## src/rtl/cpu_pkg.sv

```systemverilog
// Shared CPU definitions: datapath widths, ALU opcode encoding and the
// hardwired-zero register index. Imported by the operand fetch stage files.
package cpu_pkg;

  localparam int DATA_W = 16;
  localparam int REG_N  = 8;
  localparam int ADDR_W = 3;

  typedef enum logic [2:0] {
    ALU_ADD = 3'd0,
    ALU_SUB = 3'd1,
    ALU_AND = 3'd2,
    ALU_OR  = 3'd3,
    ALU_XOR = 3'd4,
    ALU_NOT = 3'd5,
    ALU_SHL = 3'd6,
    ALU_SHR = 3'd7
  } alu_op_t;

  localparam logic [ADDR_W-1:0] REG_ZERO = 3'd0;

  // True when the index names a writable (non-R0) register.
  function automatic logic is_live_reg(input logic [ADDR_W-1:0] addr);
    return (addr != REG_ZERO);
  endfunction

endpackage

```

## src/rtl/regfile_2r1w.sv

```systemverilog
// 8 x 16-bit register file: two combinational read ports, one synchronous
// write port, asynchronous active-low clear. R0 always reads zero and is
// never written.
module regfile_2r1w
  import cpu_pkg::*;
(
  input  logic              clk,
  input  logic              reset_n,
  input  logic [ADDR_W-1:0] i_raddr1,
  input  logic [ADDR_W-1:0] i_raddr2,
  output logic [DATA_W-1:0] o_rdata1,
  output logic [DATA_W-1:0] o_rdata2,
  input  logic              i_wen,
  input  logic [ADDR_W-1:0] i_waddr,
  input  logic [DATA_W-1:0] i_wdata
);

  logic [DATA_W-1:0] r_mem [REG_N];

  // Register storage: cleared on reset, written when a live register is targeted.
  always_ff @(posedge clk or negedge reset_n) begin
    if (!reset_n) begin
      for (int i = 0; i < REG_N; i++) begin
        r_mem[i] <= {DATA_W{1'b0}};
      end
    end else if (i_wen && is_live_reg(i_waddr)) begin
      r_mem[i_waddr] <= i_wdata;
    end
  end

  // Read ports: R0 is forced to zero regardless of storage contents.
  always_comb begin
    o_rdata1 = {DATA_W{1'b0}};
    o_rdata2 = {DATA_W{1'b0}};
    if (is_live_reg(i_raddr1)) begin
      o_rdata1 = r_mem[i_raddr1];
    end else begin
      o_rdata1 = {DATA_W{1'b0}};
    end
    if (is_live_reg(i_raddr2)) begin
      o_rdata2 = r_mem[i_raddr2];
    end else begin
      o_rdata2 = {DATA_W{1'b0}};
    end
  end

endmodule

```

## src/rtl/operand_fetch_stage.sv

```systemverilog
// Operand fetch stage ahead of the 16-bit ALU. Reads two source registers,
// registers a/b/op/rd toward the ALU behind a valid/ready handshake with no
// skid buffer, and absorbs writebacks from downstream.
// Build option: define OPERAND_FWD_EN for write-first bypass of a same-cycle
// writeback into the operands being accepted; otherwise reads are read-first.
module operand_fetch_stage
  import cpu_pkg::*;
(
  input  logic              clk,
  input  logic              reset_n,
  input  logic              in_valid,
  output logic              in_ready,
  input  logic [2:0]        in_op,
  input  logic [ADDR_W-1:0] in_rs1,
  input  logic [ADDR_W-1:0] in_rs2,
  input  logic [ADDR_W-1:0] in_rd,
  output logic              out_valid,
  input  logic              out_ready,
  output logic [DATA_W-1:0] out_a,
  output logic [DATA_W-1:0] out_b,
  output logic [2:0]        out_op,
  output logic [ADDR_W-1:0] out_rd,
  input  logic              wb_en,
  input  logic [ADDR_W-1:0] wb_addr,
  input  logic [DATA_W-1:0] wb_data
);

  logic              r_out_valid;
  logic [DATA_W-1:0] r_out_a;
  logic [DATA_W-1:0] r_out_b;
  alu_op_t           r_out_op;
  logic [ADDR_W-1:0] r_out_rd;

  logic [DATA_W-1:0] w_rdata1;
  logic [DATA_W-1:0] w_rdata2;
  logic [DATA_W-1:0] w_opa;
  logic [DATA_W-1:0] w_opb;
  logic              w_in_ready;
  logic              w_accept;

  regfile_2r1w u_regfile (
    .clk      (clk),
    .reset_n  (reset_n),
    .i_raddr1 (in_rs1),
    .i_raddr2 (in_rs2),
    .o_rdata1 (w_rdata1),
    .o_rdata2 (w_rdata2),
    .i_wen    (wb_en),
    .i_waddr  (wb_addr),
    .i_wdata  (wb_data)
  );

  assign w_in_ready = !r_out_valid || out_ready;
  assign w_accept   = in_valid && w_in_ready;

  // Operand select: register-file value, optionally replaced by a same-cycle writeback.
  always_comb begin
    w_opa = w_rdata1;
    w_opb = w_rdata2;
`ifdef OPERAND_FWD_EN
    if (wb_en && is_live_reg(in_rs1) && (wb_addr == in_rs1)) begin
      w_opa = wb_data;
    end else begin
      w_opa = w_rdata1;
    end
    if (wb_en && is_live_reg(in_rs2) && (wb_addr == in_rs2)) begin
      w_opb = wb_data;
    end else begin
      w_opb = w_rdata2;
    end
`else
    w_opa = w_rdata1;
    w_opb = w_rdata2;
`endif
  end

  // Output handshake register: load on accept, drop valid on drain, hold while stalled.
  always_ff @(posedge clk or negedge reset_n) begin
    if (!reset_n) begin
      r_out_valid <= 1'b0;
      r_out_a     <= {DATA_W{1'b0}};
      r_out_b     <= {DATA_W{1'b0}};
      r_out_op    <= ALU_ADD;
      r_out_rd    <= REG_ZERO;
    end else if (w_accept) begin
      r_out_valid <= 1'b1;
      r_out_a     <= w_opa;
      r_out_b     <= w_opb;
      r_out_op    <= alu_op_t'(in_op);
      r_out_rd    <= in_rd;
    end else if (out_ready) begin
      r_out_valid <= 1'b0;
    end else begin
      r_out_valid <= r_out_valid;
    end
  end

  assign in_ready  = w_in_ready;
  assign out_valid = r_out_valid;
  assign out_a     = r_out_a;
  assign out_b     = r_out_b;
  assign out_op    = r_out_op;
  assign out_rd    = r_out_rd;

endmodule

```

## config.mk

```make
export PLATFORM = asap7
export DESIGN_NAME = operand_fetch_stage
export DESIGN_NICKNAME = d
export VERILOG_FILES = /design/src/rtl/cpu_pkg.sv /design/src/rtl/regfile_2r1w.sv /design/src/rtl/operand_fetch_stage.sv
export SDC_FILE = /design/constraint.sdc
export NUM_CORES = 1
export LEC_CHECK = 0
export ABC_AREA = 1
export BUFFER_PORTS_ARGS = -buffer_cell BUFx2_ASAP7_75t_R
export CAP_MARGIN = 25
export CORE_ASPECT_RATIO = 1.75
export CORE_MARGIN = 1
export CORE_UTILIZATION = 40
export CORNER = WC
export DETAILED_ROUTE_END_ITERATION = 8
export SYNTH_ARGS = -nofsm -noshare
export SYNTH_HDL_FRONTEND = slang
export SYNTH_SLANG_ARGS = --single-unit
```

## constraint.sdc

```tcl
# times in ps, capacitances in fF
create_clock -name clk -period 359 [get_ports clk]
set_clock_uncertainty 15 [all_clocks]
set_input_delay 35.9 -clock clk [delete_from_list [all_inputs] [get_ports clk]]
set_output_delay 35.9 -clock clk [all_outputs]
set_load 2 [all_outputs]
```

### Yosys cells after proc, flatten, opt, wreduce, memory -nomap -nowiden

Cells that the tools add are included.

* register bits after elaboration: 167
* word-level logic and storage cells: 42
* bits of input ports: 36

* bitwise logic cells: 3
* reductions and logical operators: 9
* muxes and demuxes: 13
* order comparisons: 4

Operators with widths (count)
* $bwmux 128: 1
* $mux 16: 7
* $bmux 16 s3: 2
* $demux 16 s3: 1
* $ge 4x4->1 const B: 3
* $not 3->4: 3
* $reduce_bool 3->1: 3
* $lt 4x1->1 const B: 1
* $logic_and 1x1->1: 3
* $mux 1: 2
* $reduce_bool 2->1: 1
* $logic_not 1->1: 1
* $logic_or 1x1->1: 1

### Logic depth before layout (Yosys ltp)

Gate-level depths: netlist (run 1).

* depth in word-level cells: 6
* gate-level depth with buffers: 7
* mapped depth without buffers: 5

### Cells and area by module

From an unflattened synthesis (run 1), not the netlist that was laid out.

* cells, all modules: 1149
* area total of the unflattened synthesis: 148.352 um^2

By module, submodules not included
* regfile_2r1w: area each 119.206 um^2, times used 1, sequential area each 42.457 um^2, cells an instance 939
* operand_fetch_stage: area each 29.145 um^2, times used 1, sequential area each 14.784 um^2, cells an instance 210

### Least setup slack after synthesis (run 1)

OpenSTA, ideal clock, no wires.

* path type: register to register
* from: register r_out_valid (netlist: out_valid)
* to: register r_out_a[10] (netlist: out_a[10])
* cell stages (with the launch flop): 7
* period minus slack after synthesis: 331.9 ps
* required time: 306.8 ps
* setup time: 37.2 ps
* path buffers: 1
* arrival time: 279.7 ps
* setup slack: 27.1 ps
* cells stage by stage: DFFASRHQNx1 -> NOR2x1 -> NOR2x2 -> INVx3 -> BUFx3 -> NAND2x1 -> OAI21x1

* cells in the longest elaborated chain, start to end: 3

Ends and longest elaborated chain
* start: declaration: line operand_fetch_stage.sv:28 `logic r_out_valid;`
* start signal: assignment: line operand_fetch_stage.sv:94 `r_out_valid <= r_out_valid;`
* $logic_not 1->1: line operand_fetch_stage.sv:53 `assign w_in_ready = !r_out_valid || out_ready;`
* $logic_or 1x1->1: line operand_fetch_stage.sv:53
* $logic_and 1x1->1: line operand_fetch_stage.sv:54 `assign w_accept = in_valid && w_in_ready;`
* end signal: assignment: line operand_fetch_stage.sv:81 `r_out_a <= {DATA_W{1'b0}};`
* end signal: assignment: line operand_fetch_stage.sv:87 `r_out_a <= w_opa;`
* end: declaration: line operand_fetch_stage.sv:29 `logic [DATA_W-1:0] r_out_a;`

No other way between the ends.
A chain may end at the register's enable or synchronous reset.

### Worst setup path after layout (run 1)

* from: register r_out_valid (netlist: out_valid)
* to: output in_ready

* cells in the longest elaborated chain, start to end: 2

Ends and longest elaborated chain
* $logic_not 1->1: line operand_fetch_stage.sv:53
* $logic_or 1x1->1: line operand_fetch_stage.sv:53
* end: declaration: line operand_fetch_stage.sv:12 `output logic in_ready,`

No other way between the ends.

==> results of run 1 <==
==> stage by stage <==
stage                     instance area, um2  util (%)  total power [uW]  hold slack (ps)
after CTS                                174      48.2              1350             1.55
final                                    174      48.3              1340             6.29
after global placement                   161      44.7               872             41.4
after global routing                     174      48.3              1390             4.41
after detailed placement                 161      44.7               879             40.9
after floorplan                          152         -               801            -7.35
==> worst min-delay path by stage <==
| stage | from | to | slack [ps] |
|---|---|---|---|
| finish | in_rs1[2] | out_a[15]$_DFFE_PN0P_ | 6 |
| global route | in_rs1[2] | out_a[15]$_DFFE_PN0P_ | 4 |
| CTS | in_rs1[2] | out_a[15]$_DFFE_PN0P_ | 2 |
| detailed placement | reset_n | u_regfile.r_mem[71]$_DFFE_PN0P_ | 41 |
| global placement | reset_n | u_regfile.r_mem[71]$_DFFE_PN0P_ | 41 |
| floorplan | reset_n | out_a[0]$_DFFE_PN0P_ | -7 |
==> area by class of cell <==
cell class	count	area (um2)
clock inverter	14	2.46
multi-input combinational	728	73.4
tap	186	5.42
timing repair buffer	198	16.9
tie	151	6.60
inverter	152	6.78
clock buffer	18	5.38
fill	1947	186
sequential	151	57.2
==> cells in the mapped netlist, types with 16 or more instances <==
library cell  count
AND2x2           33
AOI21x1          96
NAND2x1         305
OA21x2           16
OAI21x1         224
BUFx2            49
BUFx3            37
NOR2x1           40
INVx1           145
DFFASRHQNx1     151
==> sequential cells by signal, summed over array words and instances, names as in the netlist <==
signal and count:
out_b 16, out_rd 3, out_valid 1, out_op 3, u_regfile.r_mem 112, out_a 16
==> report_power, final <==
part | internal [uW] | switching, uW | total, uW
combinational | 150 | 232 | 382
sequential | 440 | 60.0 | 500
clock | 270 | 189 | 459
==> cells by family (layout without fill, tap and decap cells) <==
logic type	count (synthesis)	count (layout)	share of synthesized area, %
AOI/OAI and AO/OA	342	342	27.1
DFF	151	151	39.4
and+or+nand+nor	386	386	23.3
buffers and inverters	247	382	10.2
other	1	151	0.0301
==> what timing repair did <==
item,CTS,global route
hold endpoints to repair,238,0
pin swaps,1,1
setup buffers,1,2
hold buffers,65,0
endpoints found under the setup margin,1,25
==> critical path: stages, from the launching register on <==
cell and delay, ps:
DFFASRHQNx1 97, NOR2x1 32, INVx1 24, BUFx3 34
==> metal layers <==
metal / share of wire [%] / track usage, % / vias up
M7: 0 / 0 / -
M6: 0 / 0 / 0
M5: 1.4 / 1.59 / 0
M4: 6.5 / 1.94 / 33
M3: 47 / 14.9 / 352
M2: 45 / 21.9 / 5407
M1: - / - / 3886
==> impl_results.md, run 1 <==
- Outcome: finished clean
- First-pass GRT wire length: roughly 4700 um
- VDD IR-drop max: 4.11 mV
- Setup violators final: 0
- Placed cell count: approximately 1,500
- Flops & latches, synth: between 150 and 200
- Crit Reg-Reg Endpoint: out_a[4]$_DFFE_PN0P_
- Crit path capture: in_ready
- Routed len/inst: roughly 1.8 um
- Largest net degree at the start of global routing: 45
- Core area: ~360 um2
- # IOs: 76
- Remaining global-route overflow: 0
- Slew Viols, Final: 0
- Pwr dens: ~7700 nW/um2
- Worst reg2reg path depth: 6
- H-tree Lvls: 4
- Most common cell after layout, fill and taps aside: NAND2x1
- Max FO, Critical Path: 2
- CP Class: reg -> out
- Crit. Startpoint: out_valid$_DFFE_PN0P_
- Hpwl dp: ~2200 um
- Relative slew slack: between 50% and 60%
- Number of core rows: between 90 and 100
- Share of layout cells above drive strength 1: 20.3%
- Area delta synth->final: 19.8%
- M3 routed WL: approximately 1300 um
- Number of buffers created by CTS: 17
- Drt initial violations: 154
- Post-Synthesis Cell Area: around 150 um2
- Unrepaired setup endpoints after global routing: true
- Post-Syn Instances: ~1,100
- MaxCap Viol Count: 0
- Vias in the first global route: between 8,000 and 9,000
- Die Ht: 27.2 um
- Worst hold stages: 6
- Clock latency at the later pin of the worst-skew pair: around 120 ps
- Vias per cell: around 6.1
- Maximum clock insertion buffer count: 2
- Top-area cell type share of the netlist area: between 30% and 40%
- First-pass detailed-route iteration total: 4
- Hold Crit Class: in -> reg
- RR Startpoint: out_valid$_DFFE_PN0P_
- Routed M2 length: approximately 1300 um
- Clk Tree Root Cell: BUFx8
- WL M4: 185 um
- Via count: 9,678
- Synth area leaders: DFFASRHQNx1 39%, NAND2x1 18%, OAI21x1 18%
- Die Area: roughly 450 um2
- Netlist cell types: 20
- Ys async rst share: 100%
- Fin crit period: 352 ps
- # nets final: about 1,400
- Final Routed Wirelength: between 2000 and 3000 um
- Synth area leader: DFFASRHQNx1
- Starting Density: approximately 40%
- Register area share after synthesis: approximately two fifths
- Most frequent cells in the layout: 305 x NAND2x1, 224 x OAI21x1, 151 x DFFASRHQNx1, 151 x TIEHIx1, 150 x BUFx2
- Crit path launch type: flop
- Worst EP required: between 300 and 400 ps
- Final std cells w/o fill: between 1,500 and 2,000
- GPL Wtd Cong: approximately 0.56
- Ys flop type: DFFASRHQNx1
- N_diodes: 0
- Leakage: approximately 1.5 uW
- Critical Path End Type: output port
- Syn avg cell area: between 0.1 and 0.15 um2
- Die outline width: about 16 um
- Worst-margin pin slew: 131 ps
- Yosys warns: 1
- Final TNS setup: 0 ps
- Period utilization: a little over nine tenths
- Post-place setup slack: roughly 22 ps
- Max Fclk: about 2.8 GHz
- CTS tree: done
- CTS Sinks: between 150 and 200
- Final ANT Viol Nets: 0
- DRC: 0
- Critical path arrival: roughly 300 ps
- PnR worst setup slack: slightly above 7 ps
- Port Buf Inserts: between 70 and 80
- GRT Overall Usage: 8.17%
- Clk pin slew, worst setup/hold paths: around 19 ps
- R2r setup slk: 10 ps
- Hold Fails Final Rpt: 0
(Power assumes the default switching activity.)
==> inputs of run 2 (changes only) <==
==> constraint.sdc (replaced) <==
# times in ps, capacitances in fF
create_clock -name clk -period 359 [get_ports clk]
set_clock_uncertainty 15 [all_clocks]
set_input_delay 71.8 -clock clk [delete_from_list [all_inputs] [get_ports clk]]
set_output_delay 71.8 -clock clk [all_outputs]
set_load 2 [all_outputs]
==> impl_results.md, run 2 (synthesis gave the netlist of run 1 again) <==
- Failing checks: negative setup slack
- GPL Wtd Cong: 0.554 (was 0.564)
- Post-layout util: 48.6% (was 48.3%)
- Crit path launch type: flop (unchanged)
- R2r setup slk: 9 ps (was 10 ps)
- Hold Fails Final Rpt: 0 (unchanged)
- WL M4: 184 um (was 185 um)
- Clk Tree Root Cell: BUFx8 (unchanged)
- Clock latency at the later pin of the worst-skew pair: 115 ps (about the same)
- Critical path arrival: 286 ps (was 301 ps)
- Routed len/inst: 1.80 um (was 1.78 um)
- Relative slew slack: 60.6% (was 59.1%)
- GRT Overall Usage: 8.15% (was 8.17%)
- Worst EP required: 272 ps (was 308 ps)
- Area delta synth->final: 20.4% (was 19.8%)
- Via count: 9,631 (was 9,678)
- Period utilization: 104% (was 98.0%)
- Vias in the first global route: 8,791 (was 8,778)
- Setup violators final: 1 (was 0)
- Biggest register: u_regfile.r_mem (unchanged)
- RR Startpoint: out_valid$_DFFE_PN0P_ (unchanged)
- Slew Viols, Final: 0 (unchanged)
- Hpwl dp: 2270 um (was 2220 um)
- Sequential Area: 57.2 um2 (unchanged)
- Multi-input gate area: 73.4 um2 (unchanged)
- HP Start: in_rs1[1] (was in_rs1[2])
- CTS Sinks: 151 (unchanged)
- DRC: 0 (unchanged)
- Final std cells w/o fill: 1,590 (was 1,598)
- Routed M2 length: 1270 um (was 1300 um)
- Most common cell after layout, fill and taps aside: NAND2x1 (unchanged)
- Pwr dens: 7850 nW/um2 (was 7700 nW/um2)
- Max Fclk: 2.68 GHz (was 2.84 GHz)
- Number of buffers created by CTS: 17 (unchanged)
- Hold Crit Class: in -> reg (unchanged)
- Largest net degree at the start of global routing: 37 (was 45)
- H-tree Lvls: 4 (unchanged)
- Core area: 361 um2 (unchanged)
- Final Routed Wirelength: 2860 um (was 2850 um)
- Starting Density: 40.3% (unchanged)
- Die Ht: 27.2 um (unchanged)
- Fillers: 1,962 (was 1,947)
- Max reg flops: 112 (unchanged)
- CP Class: reg -> out (unchanged)
- MaxCap Viol Count: 0 (unchanged)
- Placed cell count: 1,502 (was 1,498)
- Die Area: 447 um2 (unchanged)
- PnR worst setup slack: -14.1 ps (was 7.13 ps)
- M3 routed WL: 1360 um (was 1330 um)
- N_diodes: 0 (unchanged)
- # nets final: 1,427 (was 1,435)
- # IOs: 76 (unchanged)
- Final TNS setup: -14.1 ps (was 0 ps)
- Maximum clock insertion buffer count: 2 (unchanged)
- Drt initial violations: 136 (was 154)
- Share of layout cells above drive strength 1: 20.1% (was 20.3%)
- WHS Endpoint: out_a[11]$_DFFE_PN0P_ (was out_a[15]$_DFFE_PN0P_)
- Critical Path End Type: output port (unchanged)
- Leakage: 1.58 uW (was 1.53 uW)
- Fin crit period: 373 ps (was 352 ps)
- Unrepaired setup endpoints after global routing: true (unchanged)
- Crit Reg-Reg Endpoint: out_a[3]$_DFFE_PN0P_ (was out_a[4]$_DFFE_PN0P_)
- Worst-margin pin slew: 126 ps (was 131 ps)
- Most frequent cells in the layout: 305 x NAND2x1, 224 x OAI21x1, 151 x DFFASRHQNx1, 151 x TIEHIx1, 142 x INVx1 (was 305 x NAND2x1, 224 x OAI21x1, 151 x DFFASRHQNx1, 151 x TIEHIx1, 150 x BUFx2)
- Port Buf Inserts: 75 (unchanged)
- First-pass GRT wire length: 4660 um (about the same)
- Max FO, Critical Path: 2 (unchanged)
- Max Used Layer: M5 (unchanged)
- Vias per cell: 6.06 (about the same)
- Worst hold stages: 4 (was 6)
- Number of core rows: 93 (unchanged)
- Worst reg2reg path depth: 7 (was 6)
- Outcome: finished with violations (was finished clean)
- First-pass detailed-route iteration total: 3 (was 4)
- CTS tree: done (unchanged)
- Clk pin slew, worst setup/hold paths: 20 ps (was 19 ps)
- Final ANT Viol Nets: 0 (unchanged)
- VDD IR-drop max: 3.72 mV (was 4.11 mV)
- Die outline width: 16.4 um (unchanged)
- Remaining global-route overflow: 0 (unchanged)
[run 2: cell count changes in the layout (fill, tap and decap cells not counted), moves of 4 or more]
cell    before  now
BUFx6f      22   33
BUFx3       15   20
BUFx2      150  126
BUFx5       11    7
[run 2: per-stage QoR]
step	power, uW	setup WS [ps]	hold slack [ps]	area [um2]
2_1_floorplan	801	27.1	28.6	152
3_3_place_gp	874	23.6	66.8	162
3_5_place_dp	880	19.0	68.2	162
4_1_cts	1370	-20.2	0.733	173
5_1_grt	1430	-33.3	3.03	175
6_report	1370	-14.1	3.04	175
[run 2: final cells by class]
type                       instances  share of cell area [%]
clock buffer                      20                    3.36
clock inverter                    12                    1.23
inverter                         152                    3.90
multi-input combinational        728                    41.9
sequential                       151                    32.7
tap                              186                    3.10
tie                              151                    3.77
timing repair buffer             190                    10.1
[run 2: repair_timing]
action	CTS	global route
setup endpoints to repair	2	56
hold endpoints to repair	155	0
gates cloned	0	2
setup buffers	3	19
hold buffers	32	0
pin swaps	1	1
[run 2: layer usage]
layer / track usage, % / up-vias
M1: - / 3870
M2: 21.5 / 5410
M3: 15.1 / 318
M4: 2.00 / 33
M5: 1.67 / 0
M6: 0 / 0
M7: 0 / -
[run 2: critical path, stage by stage, from the launching register on]
cell         delay, ps
DFFASRHQNx1         96
NOR2x1              27
INVx1               19
BUFx3               31
[run 2: worst max-delay path by stage]
stage	start	endpoint	slack, ps	cells after the start
after CTS	out_valid$_DFFE_PN0P_	in_ready	-20	3
after detailed placement	out_valid$_DFFE_PN0P_	out_b[10]$_DFFE_PN0P_	19	6
after global placement	out_valid$_DFFE_PN0P_	out_a[10]$_DFFE_PN0P_	24	6
after global routing	out_valid$_DFFE_PN0P_	in_ready	-33	3
after floorplan	out_valid$_DFFE_PN0P_	out_a[10]$_DFFE_PN0P_	27	6
final	out_valid$_DFFE_PN0P_	in_ready	-14	3
[run 2: power by group]
part | internal (uW) | switching, uW | total (uW)
combinational | 157 | 233 | 391
clock | 293 | 189 | 483
sequential | 440 | 61.1 | 501
